`src/rtl/switch_debounce_pkg.sv`:
```
// Shared constants for the switch-conditioning stage: bit positions of the DIP-switch
// fields and the default debounce window.
package switch_debounce_pkg;

    localparam int SW_WIDTH            = 5;
    localparam int SW_STEP_LSB         = 0;
    localparam int SW_STEP_MSB         = 3;
    localparam int SW_UPDN_BIT         = 4;
    localparam int DEBOUNCE_20MS_50MHZ = 1_000_000;

    typedef logic [SW_WIDTH-1:0] sw_t;

    typedef struct packed {
        logic                             up_down;
        logic [SW_STEP_MSB:SW_STEP_LSB]   step;
    } sw_fields_t;

    // Count up, step 0 after reset.
    localparam sw_t SW_RESET_VAL = sw_t'(1) << SW_UPDN_BIT;

endpackage

```
`src/rtl/switch_debounce_if.sv`:
```
// Switch-level bundle between the raw DIP switches and the conditioned outputs.
// master drives the raw levels; slave is the debouncer.
interface switch_debounce_if #(
    parameter int WIDTH = switch_debounce_pkg::SW_WIDTH
);
    logic [WIDTH-1:0] sw_in;
    logic [WIDTH-1:0] sw_out;
    logic [WIDTH-1:0] sw_rise;
    logic [WIDTH-1:0] sw_fall;
    logic             any_change;

    modport master (
        output sw_in,
        input  sw_out, sw_rise, sw_fall, any_change
    );

    modport slave (
        input  sw_in,
        output sw_out, sw_rise, sw_fall, any_change
    );
endinterface

```
`src/rtl/switch_debounce_bit.sv`:
```
// One switch bit: 2-FF synchroniser, stability counter, registered level and edge pulses.
// Latency 2+STABLE_CYCLES clocks from a clean input change to sw_o; no backpressure.
module debounce_bit #(
    parameter int   STABLE_CYCLES = 1_000_000,
    parameter int   CNT_W         = 20,
    parameter logic RST_BIT       = 1'b0
) (
    input  logic clk,
    input  logic rst,
    input  logic sw_i,
    output logic sw_o,
    output logic rise_o,
    output logic fall_o
);

    localparam logic [CNT_W-1:0] TERM_CNT = CNT_W'(STABLE_CYCLES - 1);

    logic             s1_q, s2_q;
    logic [CNT_W-1:0] cnt_q, cnt_d;
    logic             out_q, out_d;
    logic             rise_q, rise_d;
    logic             fall_q, fall_d;

    always_comb begin
        cnt_d  = '0;
        out_d  = out_q;
        rise_d = 1'b0;
        fall_d = 1'b0;
        // Any cycle where the synchronised level agrees with the output restarts the window.
        if (s2_q != out_q) begin
            if (cnt_q == TERM_CNT) begin
                out_d  = s2_q;
                rise_d = s2_q;
                fall_d = ~s2_q;
            end else begin
                cnt_d = cnt_q + 1'b1;
            end
        end
    end

    always_ff @(posedge clk) begin
        if (rst) begin
            s1_q   <= RST_BIT;
            s2_q   <= RST_BIT;
            cnt_q  <= '0;
            out_q  <= RST_BIT;
            rise_q <= 1'b0;
            fall_q <= 1'b0;
        end else begin
            s1_q   <= sw_i;
            s2_q   <= s1_q;
            cnt_q  <= cnt_d;
            out_q  <= out_d;
            rise_q <= rise_d;
            fall_q <= fall_d;
        end
    end

    assign sw_o   = out_q;
    assign rise_o = rise_q;
    assign fall_o = fall_q;

endmodule

```
`src/rtl/switch_debounce.sv`:
```
// Debounces the DIP-switch levels feeding the step counter; one independent debouncer per bit.
// Latency 2+STABLE_CYCLES clocks; any_change is the same-cycle OR of the registered pulses.
module switch_debounce
    import switch_debounce_pkg::*;
#(
    parameter int               WIDTH         = SW_WIDTH,
    parameter int               STABLE_CYCLES = DEBOUNCE_20MS_50MHZ,
    parameter int               CNT_W         = 20,
    parameter logic [WIDTH-1:0] RESET_VAL     = WIDTH'(SW_RESET_VAL)
) (
    input  logic              clk,
    input  logic              rst,
    switch_debounce_if.slave  sw
);

    logic [WIDTH-1:0] out_w, rise_w, fall_w;

    for (genvar b = 0; b < WIDTH; b++) begin : g_bit
        debounce_bit #(
            .STABLE_CYCLES (STABLE_CYCLES),
            .CNT_W         (CNT_W),
            .RST_BIT       (RESET_VAL[b])
        ) u_bit (
            .clk    (clk),
            .rst    (rst),
            .sw_i   (sw.sw_in[b]),
            .sw_o   (out_w[b]),
            .rise_o (rise_w[b]),
            .fall_o (fall_w[b])
        );
    end

    assign sw.sw_out     = out_w;
    assign sw.sw_rise    = rise_w;
    assign sw.sw_fall    = fall_w;
    assign sw.any_change = |(rise_w | fall_w);

endmodule

```
`src/flat_wrapper.sv`:
```
// flat-port wrapper written by rule: the top's interface ports become plain ports
module switch_debounce_flat import switch_debounce_pkg::*;
#(
    parameter int               WIDTH         = SW_WIDTH,
    parameter int               STABLE_CYCLES = DEBOUNCE_20MS_50MHZ,
    parameter int               CNT_W         = 20,
    parameter logic [WIDTH-1:0] RESET_VAL     = WIDTH'(SW_RESET_VAL)
)
  (clk, rst, sw_sw_in, sw_sw_out, sw_sw_rise, sw_sw_fall, sw_any_change);
  switch_debounce_if #(.WIDTH(WIDTH)) sw_i ();
  input  logic clk;
  input  logic rst;
  input wire logic [$bits(sw_i.sw_in)-1:0] sw_sw_in;
  output wire logic [$bits(sw_i.sw_out)-1:0] sw_sw_out;
  output wire logic [$bits(sw_i.sw_rise)-1:0] sw_sw_rise;
  output wire logic [$bits(sw_i.sw_fall)-1:0] sw_sw_fall;
  output wire logic [$bits(sw_i.any_change)-1:0] sw_any_change;
  assign sw_i.sw_in = sw_sw_in;
  assign sw_sw_out = sw_i.sw_out;
  assign sw_sw_rise = sw_i.sw_rise;
  assign sw_sw_fall = sw_i.sw_fall;
  assign sw_any_change = sw_i.any_change;
  switch_debounce #(.WIDTH(WIDTH), .STABLE_CYCLES(STABLE_CYCLES), .CNT_W(CNT_W), .RESET_VAL(RESET_VAL)) u_core (.clk(clk), .rst(rst), .sw(sw_i));
endmodule
```
`config.mk`:
```
export PLATFORM = asap7
export DESIGN_NAME = switch_debounce_flat
export DESIGN_NICKNAME = d
export VERILOG_FILES = /design/src/rtl/switch_debounce_pkg.sv /design/src/rtl/switch_debounce_if.sv /design/src/rtl/switch_debounce_bit.sv /design/src/rtl/switch_debounce.sv /design/src/flat_wrapper.sv
export SDC_FILE = /design/constraint.sdc
export NUM_CORES = 1
export LEC_CHECK = 0
export ABC_AREA = 1
export BUFFER_PORTS_ARGS = -buffer_cell BUFx2_ASAP7_75t_R
export CORE_MARGIN = 1
export CORE_UTILIZATION = 40
export CORNER = BC
export DETAILED_ROUTE_END_ITERATION = 6
export MAX_ROUTING_LAYER = M5
export SYNTH_ARGS = -nofsm -noshare
export SYNTH_HDL_FRONTEND = slang
export SYNTH_SLANG_ARGS = --single-unit
export TNS_END_PERCENT = 10
```
`constraint.sdc`:
```
# times in ps, capacitances in fF
create_clock -name clk -period 470 [get_ports clk]
set_input_delay 70.5 -clock clk [delete_from_list [all_inputs] [get_ports clk]]
set_output_delay 70.5 -clock clk [all_outputs]
set_load 5 [all_outputs]
```
==> reports/results.ini, run 1 <==
[grt]
busiest_layer = M2
first_global_vias = 5539
grt_max_degree = 18
gr-total-overflow = 0
grt_use_m4 = 0.0223
grtUsagem3 = 0.106
grt_pass1_wl_mm = 2.50
track_usage = 0.0762
grtUsagem2 = 0.147

[timing]
tightest_slew_ps = 93.4
fin_setup_tns_ps = 0
setup_viol = 0
max-slew-margin-rel = 0.708
hold_viol = 0
post-route-period-util = 0.544
period_needed_ps = 256
skew_ps = 4.23
fmax_mhz = 3910
grt_setup_unrepaired = no
slew_viol_final = 0

[hold_path]
hold_class = primary input to register

[clock_tree]
cts_tree = built
cts-resized-gates = 0
postCtsSetupBuffers = 0
cts_max_path_buffers = 2
cts_made_buffers = 17
clk_latency_ps = 63
cts_hold_buf = 0
htree_levels = 4
clkTransAtPathRegs_ps = 11
cts_sinks = 125
cts-root-buf = BUFx4

[layout]
layout-drive-gt1-share = 0.188
nets = 868
areaGrowthSynthToFinish_pct = 7.93
diodes = 0

[floorplan]
die_h_um = 18.1
die_w_um = 18.1
rows = 59
dieArea_um2 = 328
io_pins = 23
start_util = 0.406
core_um2 = 255

[synth]
yosysSeqAreaShare = 0.352
synth_nets = 858
synthCells = 851
ys_seq_elements = 125
synth_cell_types = 25
syn_area_um2 = 104
syn_area_per_cell_um2 = 0.122
ys_warn_count = 1

[routing]
wirelength_mm = 1.47
post_drt_via_cell_ratio = 5.81
route.detailed.wl_per_inst_um = 1.48
drt_iter0_drc = 71
post-route-drc-count = 0
ant_nets = 0
detailedRoute.firstPassIterationCount = 3
vias = 5765

[critical_path]
crit_type = register to primary output
cp_cell_sequence = INVx1, OR4x1, OR4x1, BUFx2
crit_arrival_ps = 185
critPathSlowestCell = DFFHQNx1
critPathRequiredTime_ps = 400
cp-start-kind = register
worstSetupEndpointType = primary output
cp_max_fo = 2
cpMostUsedCell = OR4x1
slowest_delay_ps = 36

[place]
io_buffer_count = 22
dpl.hpwl_mm = 1.12
routabilityCongestion = 0.580

[power]
p_int_mw = 0.736
p_switching_mw = 0.174
power_frac_seq = 0.446
power_mw = 0.910
power_density_mw_per_mm2 = 8130
comb_power_share = 0.014
clock_power_share = 0.540
ir_drop_v = 0.00302
p_leak_nw = 67.1
swShare = 0.191

[job]
drv_cap = 0

[outcome]
status = finished clean

## power by group through the flow
| stage | Clock (mW) | Combinational (mW) | Sequential [mW] |
|---|---|---|---|
| finish | 0.491 | 0.0131 | 0.405 |
| global route | 0.511 | 0.0139 | 0.405 |
| CTS | 0.497 | 0.0133 | 0.406 |
| detailed placement | 0 | 0.0133 | 0.418 |
| global placement | 0 | 0.0132 | 0.418 |
| floorplan | 0 | 0.0122 | 0.417 |
## critical path, delay by kind of cell (launching register included)
family / cells / cell delay [ps]
buffers and inverters: 2 / 30
AND/OR/NAND/NOR: 2 / 56
flip-flops: 1 / 36
## worst paths after layout
kind,slack (ps),cells after the start,endpoint,start
hold / removal,20,2,u_core.g_bit[0].u_bit.s1_q,sw_sw_in[0]
hold reg to reg,28,1,u_core.g_bit[4].u_bit.s2_q,u_core.g_bit[4].u_bit.s1_q
setup / recovery,214,4,sw_any_change,u_core.g_bit[4].u_bit.fall_o
setup reg to reg,249,8,u_core.g_bit[3].u_bit.cnt_q[12],u_core.g_bit[3].u_bit.cnt_q[9]
## cell families after synthesis
group / share of synthesized area
simple gates: 0.414
buf+inv: 0.0840
flops: 0.352
compound gates: 0.0883
xor+xnor: 0.0619
## synth_stat cells, drive strengths merged
| library cell | number | share of area |
|---|---|---|
| OR4 | 9 | 0.0089 |
| XOR2 | 36 | 0.056 |
| INV | 139 | 0.059 |
| AND2 | 48 | 0.041 |
| AOI21 | 51 | 0.057 |
| OR3 | 3 | 0.0025 |
| BUF | 31 | 0.024 |
| AND4 | 7 | 0.0069 |
| NAND3 | 35 | 0.057 |
| DFFHQN | 125 | 0.35 |
| NAND2 | 129 | 0.11 |
| NOR3 | 19 | 0.029 |
| XNOR2 | 4 | 0.0062 |
| AO21 | 9 | 0.0076 |
| OA21 | 2 | 0.0020 |
| AND3 | 18 | 0.015 |
| NOR2 | 163 | 0.14 |
| OAI21 | 19 | 0.021 |
| OR2 | 4 | 0.0034 |
## per-stage QoR
step	hold WS, ps	cells	cell area (um2)	worst slack (ps)	util
after floorplan	30.4	851	104	262	-
after global placement	30.6	960	106	211	0.416
after detailed placement	31.0	960	106	209	0.416
after CTS	17.7	992	112	213	0.438
after global routing	15.6	992	112	206	0.438
final	19.9	992	112	214	0.438
## final cells by class
type	instances	area, um2
Fill cell	1333	144
Multi-Input combinational cell	556	58.5
Sequential cell	125	36.5
Inverter	139	6.17
Clock buffer	31	5.64
Tap cell	118	3.44
Timing Repair Buffer	22	1.60
Clock inverter	1	0.0729
## flip-flops by register name (all words and copies together), names as in the netlist
signal                     cells
u_core.g_bit.u_bit.fall_o      5
u_core.g_bit.u_bit.rise_o      5
u_core.g_bit.u_bit.s2_q        5
u_core.g_bit.u_bit.s1_q        5
u_core.g_bit.u_bit.cnt_q     100
u_core.g_bit.u_bit.sw_o        5
## layer usage
| metal | vias to the layer above | wire length (um) |
|---|---|---|
| M7 | - | 0 |
| M6 | 0 | 0 |
| M5 | 0 | 18 |
| M4 | 22 | 70 |
| M3 | 111 | 662 |
| M2 | 3032 | 722 |
| M1 | 2600 | - |
## layout by cell type (no fill, tap or decap), types with 9 or more instances in the layout
cell      instances
AOI21x1          51
NAND3x1          33
BUFx10           16
AO21x1            9
BUFx2            26
NOR3x1           19
NAND2x1         125
DFFHQNx1        125
INVx1           133
OAI21x1          19
XOR2x2           36
AND3x1           18
NOR2x1          159
OR4x1             9
AND2x2           48
No activity file was read; power rests on OpenSTA's default activity.
==> inputs of run 2 (changes only) <==
- ABC_AREA: 1 -> 0
- clock period: 470 -> 230 ps (I/O delays scaled with it)
==> run 2 against run 1 <==
  * Design area decreased by 21%
  * Register-to-register slack got worse by 240 ps
  * Clock skew increased by 0.088 ps
  * Final cell count decreased by 26%
  * Global-route usage increased by 0.32 points
  * Largest power group unchanged
==> reports/results.ini, run 2 <==
[place]
dpl-instance-area_um2 = 82.0  ; -23%
io_buffer_count = 22  ; unchanged
post-place-cells = 684  ; -29%
pre_cts_ws_ps = -1.82  ; -211 ps
routabilityCongestion = 0.581  ; +0.16%
dpl.hpwl_um = 845  ; -24%

[synth]
synth_top_area_share = 0.477  ; +0.126
synth_cell_types = 30  ; +20%
synth_commonest_cells = DFFHQNx1 (125), AND3x1 (83), NAND2x1 (61)
synthCells = 554  ; -35%
ys_warn_count = 1  ; unchanged
synth_top_cell_by_area = DFFHQNx1
yosysMostFrequentCell = DFFHQNx1
syn_area_um2 = 76.4  ; -26%
async_flop_share = 0  ; unchanged
syn_area_per_cell_um2 = 0.138  ; +13%
ys_seq_elements = 125  ; unchanged
synthTopCellsByArea = DFFHQNx1 (48%), AND3x1 (9.5%), NAND2x1 (7.0%)
synth_nets = 561  ; -35%
synth_ff_type = DFFHQNx1
yosysSeqAreaShare = 0.477  ; +0.126

[routing]
post_drt_via_cell_ratio = 6.43  ; +11%
route.detailed.wl_per_inst_um = 1.61  ; +8.3%
detailedRoute.firstPassIterationCount = 3  ; unchanged
drt-m2-wl_um = 521  ; -28%
drt_iter0_drc = 96  ; +35%
vias = 4697  ; -19%
ant_nets = 0  ; unchanged
post-route-drc-count = 0  ; unchanged
m4_length_um = 52  ; -26%
top_layer = M5
wirelength_mm = 1.17  ; -20%
m3_length_um = 575  ; -13%

[critical_path]
cp_max_fo = 6  ; +4
worstSetupEndpointType = register
rrSetupSlack_ps = 5  ; -244 ps
crit_arrival_ps = 277  ; +91 ps
crit_type = register to register
r2r_cells = 6  ; -2
cp-start-kind = register
critPathRequiredTime_ps = 282  ; -118 ps

[timing]
skew_ps = 4.32  ; +0.0883 ps
setup_viol = 0  ; unchanged
hold_viol = 0  ; unchanged
post-route-period-util = 0.978
grt_setup_unrepaired = no
slew_viol_final = 0  ; unchanged
fmax_mhz = 4440
period_needed_ps = 225
fin_ws_ps = 4.99  ; -209 ps
fin_setup_tns_ps = 0  ; unchanged
hold_ws_ps = 9.45  ; -10.5 ps
tightest_slew_ps = 63.3  ; -30.1 ps
max-slew-margin-rel = 0.802  ; +0.0941

[clock_tree]
cts_max_path_buffers = 2  ; unchanged
clkTransAtPathRegs_ps = 11  ; about the same
cts_tree = built
cts_made_buffers = 17  ; unchanged
htree_levels = 4  ; unchanged
cts-root-buf = BUFx4
clk_latency_ps = 62  ; about the same
cts_sinks = 125  ; unchanged

[layout]
stdcell_count = 730  ; -26%
nets = 624  ; -28%
mostFrequentLayoutCell = DFFHQNx1
regArea_um2 = 36.5  ; unchanged
largest_reg_flops = 100  ; unchanged
regMostFlops = u_core.g_bit.u_bit.cnt_q
final_cell_mix = DFFHQNx1 (125), AND3x1 (83), NAND2x1 (61)
layout-drive-gt1-share = 0.321  ; +0.133
finish.utilization = 0.478  ; +0.0399
diodes = 0  ; unchanged
finalInstanceArea_um2 = 88.8  ; -21%
multi_input_area_um2 = 36.1  ; -38%
areaGrowthSynthToFinish_pct = 16.3
fillerInstances = 895  ; -33%

[hold_path]
min_path_cells = 4  ; +2
hold_class = primary input to register

[outcome]
status = finished clean

[floorplan]
rows = 50  ; -15%
start_util = 0.411  ; +0.00517
io_pins = 23  ; unchanged
die_h_um = 15.8  ; -13%
core_um2 = 186  ; -27%
dieArea_um2 = 250  ; -24%
die_w_um = 15.8  ; -13%

[job]
drv_cap = 0  ; unchanged

[power]
ir_drop_v = 0.00651  ; +120%
p_leak_nw = 58.7  ; -13%
power_density_mw_per_mm2 = 20800  ; +160%
power_mw = 1.85  ; +100%

[grt]
grt_max_degree = 17  ; -1
first_global_vias = 4619  ; -17%
gr-total-overflow = 0  ; unchanged
track_usage = 0.0795  ; +0.00324
grt_pass1_wl_mm = 2.03  ; -19%

-- run 2: per-layer routing --
| metal | vias up | track usage |
|---|---|---|
| M1 | 2022 | - |
| M4 | 23 | 0.0213 |
| M6 | 0 | - |
| M2 | 2543 | 0.140 |
| M3 | 109 | 0.118 |
| M5 | 0 | 0.0197 |
| M7 | - | - |
-- run 2: kinds of logic (layout without fill, tap and decap cells) --
logic type             count (synthesis)  count (layout)  synth area share
buffers and inverters                 65             141            0.0504
flip-flops                           125             125             0.477
XOR/XNOR                              23              23            0.0483
AO/OA/AOI/OAI                         39              39            0.0586
AND/OR/NAND/NOR                      302             302             0.366
-- run 2: final cells by class --
cell class	instances	area share
Sequential cell	125	0.410
Multi-Input combinational cell	364	0.407
Timing Repair Buffer	74	0.0688
Clock buffer	26	0.0591
Tap cell	100	0.0328
Inverter	35	0.0172
Clock inverter	6	0.00525
-- run 2: final timing paths --
kind | start | to
setup / recovery | u_core.g_bit[1].u_bit.cnt_q[4] | u_core.g_bit[1].u_bit.cnt_q[14]
hold reg to reg | u_core.g_bit[4].u_bit.s1_q | u_core.g_bit[4].u_bit.s2_q
hold / removal | sw_sw_in[3] | u_core.g_bit[3].u_bit.s1_q
setup reg to reg | u_core.g_bit[1].u_bit.cnt_q[4] | u_core.g_bit[1].u_bit.cnt_q[14]
-- run 2: report_power, final --
group | internal [mW] | switching (mW) | total [mW]
registers | 0.825 | 0.00276 | 0.828
clock network | 0.644 | 0.351 | 0.995
logic | 0.0155 | 0.0143 | 0.0298
-- run 2: worst max-delay path, cell delays in order (launching register included) --
cell	delay, ps
DFFHQNx1	37
OR5x2	47
OR5x2	43
BUFx6f	16
OR4x2	35
XNOR2x2	22
AND2x2	14
-- run 2: timing repair --
| item | CTS | global route |
|---|---|---|
| endpoints found under the hold margin | 9 | 1 |
| gates resized for setup | 0 | 2 |
| endpoints found under the setup margin | 0 | 2 |
| setup buffers | 0 | 3 |
| hold buffers | 10 | 1 |
==> inputs of run 3 (changes only) <==
- BUFFER_PORTS_ARGS: -buffer_cell BUFx2_ASAP7_75t_R -> -buffer_cell BUFx4_ASAP7_75t_R
- REMOVE_ABC_BUFFERS: not set -> 1
==> run 3 against run 2 <==
  * Sequential power barely moved
  * Die area did not move
  * Maximum frequency decreased by 0.57%
  * Critical path depth unchanged
  * First-iteration DRC count is 19% higher
  * Clock-buffer cell count up 4
  * Sequential share of layout area is 0.35 points lower
  * Utilization rose by 0.42 points
  * Power decreased by 0.39%
  * Clock power decreased by 1%
  * Non-clock buffer count is 2 higher
  * Critical endpoint unchanged
  * Largest power group unchanged
==> reports/results.ini, run 3 (synthesized netlist as in run 2, its figures left out) <==
[floorplan]
io_pins = 23  ; unchanged
die_w_um = 15.8  ; unchanged
dieArea_um2 = 250  ; unchanged
rows = 50  ; unchanged
core_um2 = 186  ; unchanged
die_h_um = 15.8  ; unchanged
start_util = 0.411  ; unchanged

[grt]
grt_use_m4 = 0.0248  ; +0.00350
track_usage = 0.0782  ; -0.00126
first_global_vias = 4479  ; -3.0%
grt_max_degree = 17  ; unchanged
gr-total-overflow = 0  ; unchanged
busiest_layer = M2
grt_pass1_wl_mm = 1.96  ; -3.2%
grtUsagem2 = 0.137  ; -0.00280
grtUsagem3 = 0.113  ; -0.00464

[timing]
fmax_mhz = 4420  ; -0.57%
max-slew-margin-rel = 0.795  ; -0.00728
fin_ws_ps = 3.71  ; -1.29 ps
hold_viol = 0  ; unchanged
grt_setup_unrepaired = no
tightest_slew_ps = 65.7  ; +2.33 ps
setup_viol = 0  ; unchanged
period_needed_ps = 226  ; +1.29 ps
hold_ws_ps = 3.41  ; -6.04 ps
post-route-period-util = 0.984  ; +0.00559
skew_ps = 3.64  ; -0.680 ps
slew_viol_final = 0  ; unchanged

[power]
swShare = 0.186  ; -0.0123
clock_power_share = 0.534  ; -0.003
comb_power_share = 0.017  ; about the same
power_density_mw_per_mm2 = 20600  ; -1.2%
p_leak_nw = 59.9  ; +2.1%
ir_drop_v = 0.00684  ; +5.1%
p_switching_mw = 0.344  ; -6.6%
p_int_mw = 1.50  ; +1.1%
power_frac_seq = 0.449  ; +0.002

[hold_path]
holdPathEnd = u_core.g_bit[2].u_bit.s2_q
hold_class = primary input to register
min_path_cells = 3  ; -1
hold_start = rst

[job]
drv_cap = 0  ; unchanged

[layout]
areaGrowthSynthToFinish_pct = 17.3
finish.utilization = 0.482  ; +0.00416
fillerInstances = 892  ; -0.34%
largest_reg_flops = 100  ; unchanged
layout-drive-gt1-share = 0.320  ; -0.000508
final_cell_mix = DFFHQNx1 (125), AND3x1 (83), NAND2x1 (61)
diodes = 0  ; unchanged
mostFrequentLayoutCell = DFFHQNx1
nets = 626  ; +0.32%
regMostFlops = u_core.g_bit.u_bit.cnt_q
stdcell_count = 731  ; +0.14%

[critical_path]
cpMostUsedCell = OR5x2
critPathRequiredTime_ps = 282  ; about the same
cp_max_fo = 5  ; -1
critPathSlowestCell = OR5x2
rrSetupSlack_ps = 4  ; about the same
crit_arrival_ps = 278  ; +2 ps
cp_cell_sequence = OR5x2, OR5x2, BUFx3, OR4x2, XNOR2x2, AND2x2
r2r_cells = 6  ; unchanged
cp_top_family = simple AND/OR/NAND/NOR gates
crit_type = register to register
worstSetupEndpointType = register
crit_buf_inv = 1  ; unchanged
cp-start-kind = register
worstReg2RegEnd = u_core.g_bit[1].u_bit.cnt_q[14]
crit_start = u_core.g_bit[1].u_bit.cnt_q[3]
slowest_delay_ps = 46  ; about the same
r2r-start = u_core.g_bit[1].u_bit.cnt_q[3]

[clock_tree]
htree_levels = 4  ; unchanged
clkTransAtPathRegs_ps = 10  ; about the same
cts-resized-gates = 0  ; unchanged
cts_sinks = 125  ; unchanged
cts_made_buffers = 17  ; unchanged
cts_tree = built
clk_latency_ps = 61  ; about the same
cts-root-buf = BUFx4
cts_max_path_buffers = 2  ; unchanged

[routing]
ant_nets = 0  ; unchanged
post-route-drc-count = 0  ; unchanged
post_drt_via_cell_ratio = 6.40  ; -0.48%
drt_iter0_drc = 114  ; +19%
vias = 4681  ; -0.34%
route.detailed.wl_per_inst_um = 1.58  ; -1.8%
wirelength_mm = 1.15  ; -1.6%
detailedRoute.firstPassIterationCount = 3  ; unchanged

[place]
routabilityCongestion = 0.590  ; +1.4%
dpl.hpwl_um = 841  ; -0.50%
io_buffer_count = 22  ; unchanged
post-place-cells = 688  ; +0.58%
pre_cts_ws_ps = -3.53  ; -1.71 ps

[outcome]
status = finished clean

run 3: worst min-delay path, delay by kind of cell:
kind	cells	cell delay, ps
buffers and inverters	2	31
AND/OR/NAND/NOR	1	8
run 3: through the flow:
stage | setup TNS, ps | cell area [um2] | total power [mW]
after floorplan | -17.7 | 74.1 | 0.869
after global placement | -1.62 | 83.0 | 0.880
after detailed placement | -9.09 | 83.0 | 0.881
after CTS | 0 | 89.1 | 1.86
after global routing | 0 | 89.6 | 1.89
final | 0 | 89.6 | 1.84
run 3: area by class of cell:
class	count	area, um2	area share
flip-flops and latches	125	36.5	0.407
multi-input cells	364	36.1	0.403
repair buffers	76	6.95	0.0776
clock buffers	30	5.58	0.0623
well taps	100	2.92	0.0325
inverters	35	1.53	0.0171
clock inverters	1	0.0729	0.000814
run 3: how the worst max path moves through the flow:
| stage | endpoint | depth (start not counted) |
|---|---|---|
| finish | u_core.g_bit[1].u_bit.cnt_q[14] | 6 |
| global route | u_core.g_bit[1].u_bit.cnt_q[17] | 6 |
| CTS | u_core.g_bit[1].u_bit.cnt_q[17] | 6 |
| detailed placement | u_core.g_bit[1].u_bit.cnt_q[17] | 6 |
| global placement | u_core.g_bit[1].u_bit.cnt_q[19] | 6 |
| floorplan | u_core.g_bit[1].u_bit.cnt_q[16] | 5 |
run 3: what timing repair did:
action | CTS | global route
setup endpoints to repair | 0 | 3
endpoints found under the hold margin | 5 | 4
setup buffers | 0 | 3
hold buffers | 5 | 4
run 3: layer usage:
| metal | part of all wire | vias to the layer above | wire length, um |
|---|---|---|---|
| M7 | 0 | - | 0 |
| M6 | 0 | 0 | 0 |
| M5 | 0.019 | 0 | 22 |
| M4 | 0.055 | 23 | 64 |
| M3 | 0.48 | 127 | 550 |
| M2 | 0.45 | 2506 | 516 |
| M1 | - | 2025 | - |
run 3: power by group through the flow:
stage / Combinational (mW) / Sequential [mW] / Clock (mW)
final: 0.0310 / 0.828 / 0.985
after global routing: 0.0327 / 0.828 / 1.02
after CTS: 0.0297 / 0.828 / 0.999
after detailed placement: 0.0279 / 0.853 / 0
after global placement: 0.0276 / 0.853 / 0
after floorplan: 0.0155 / 0.853 / 0
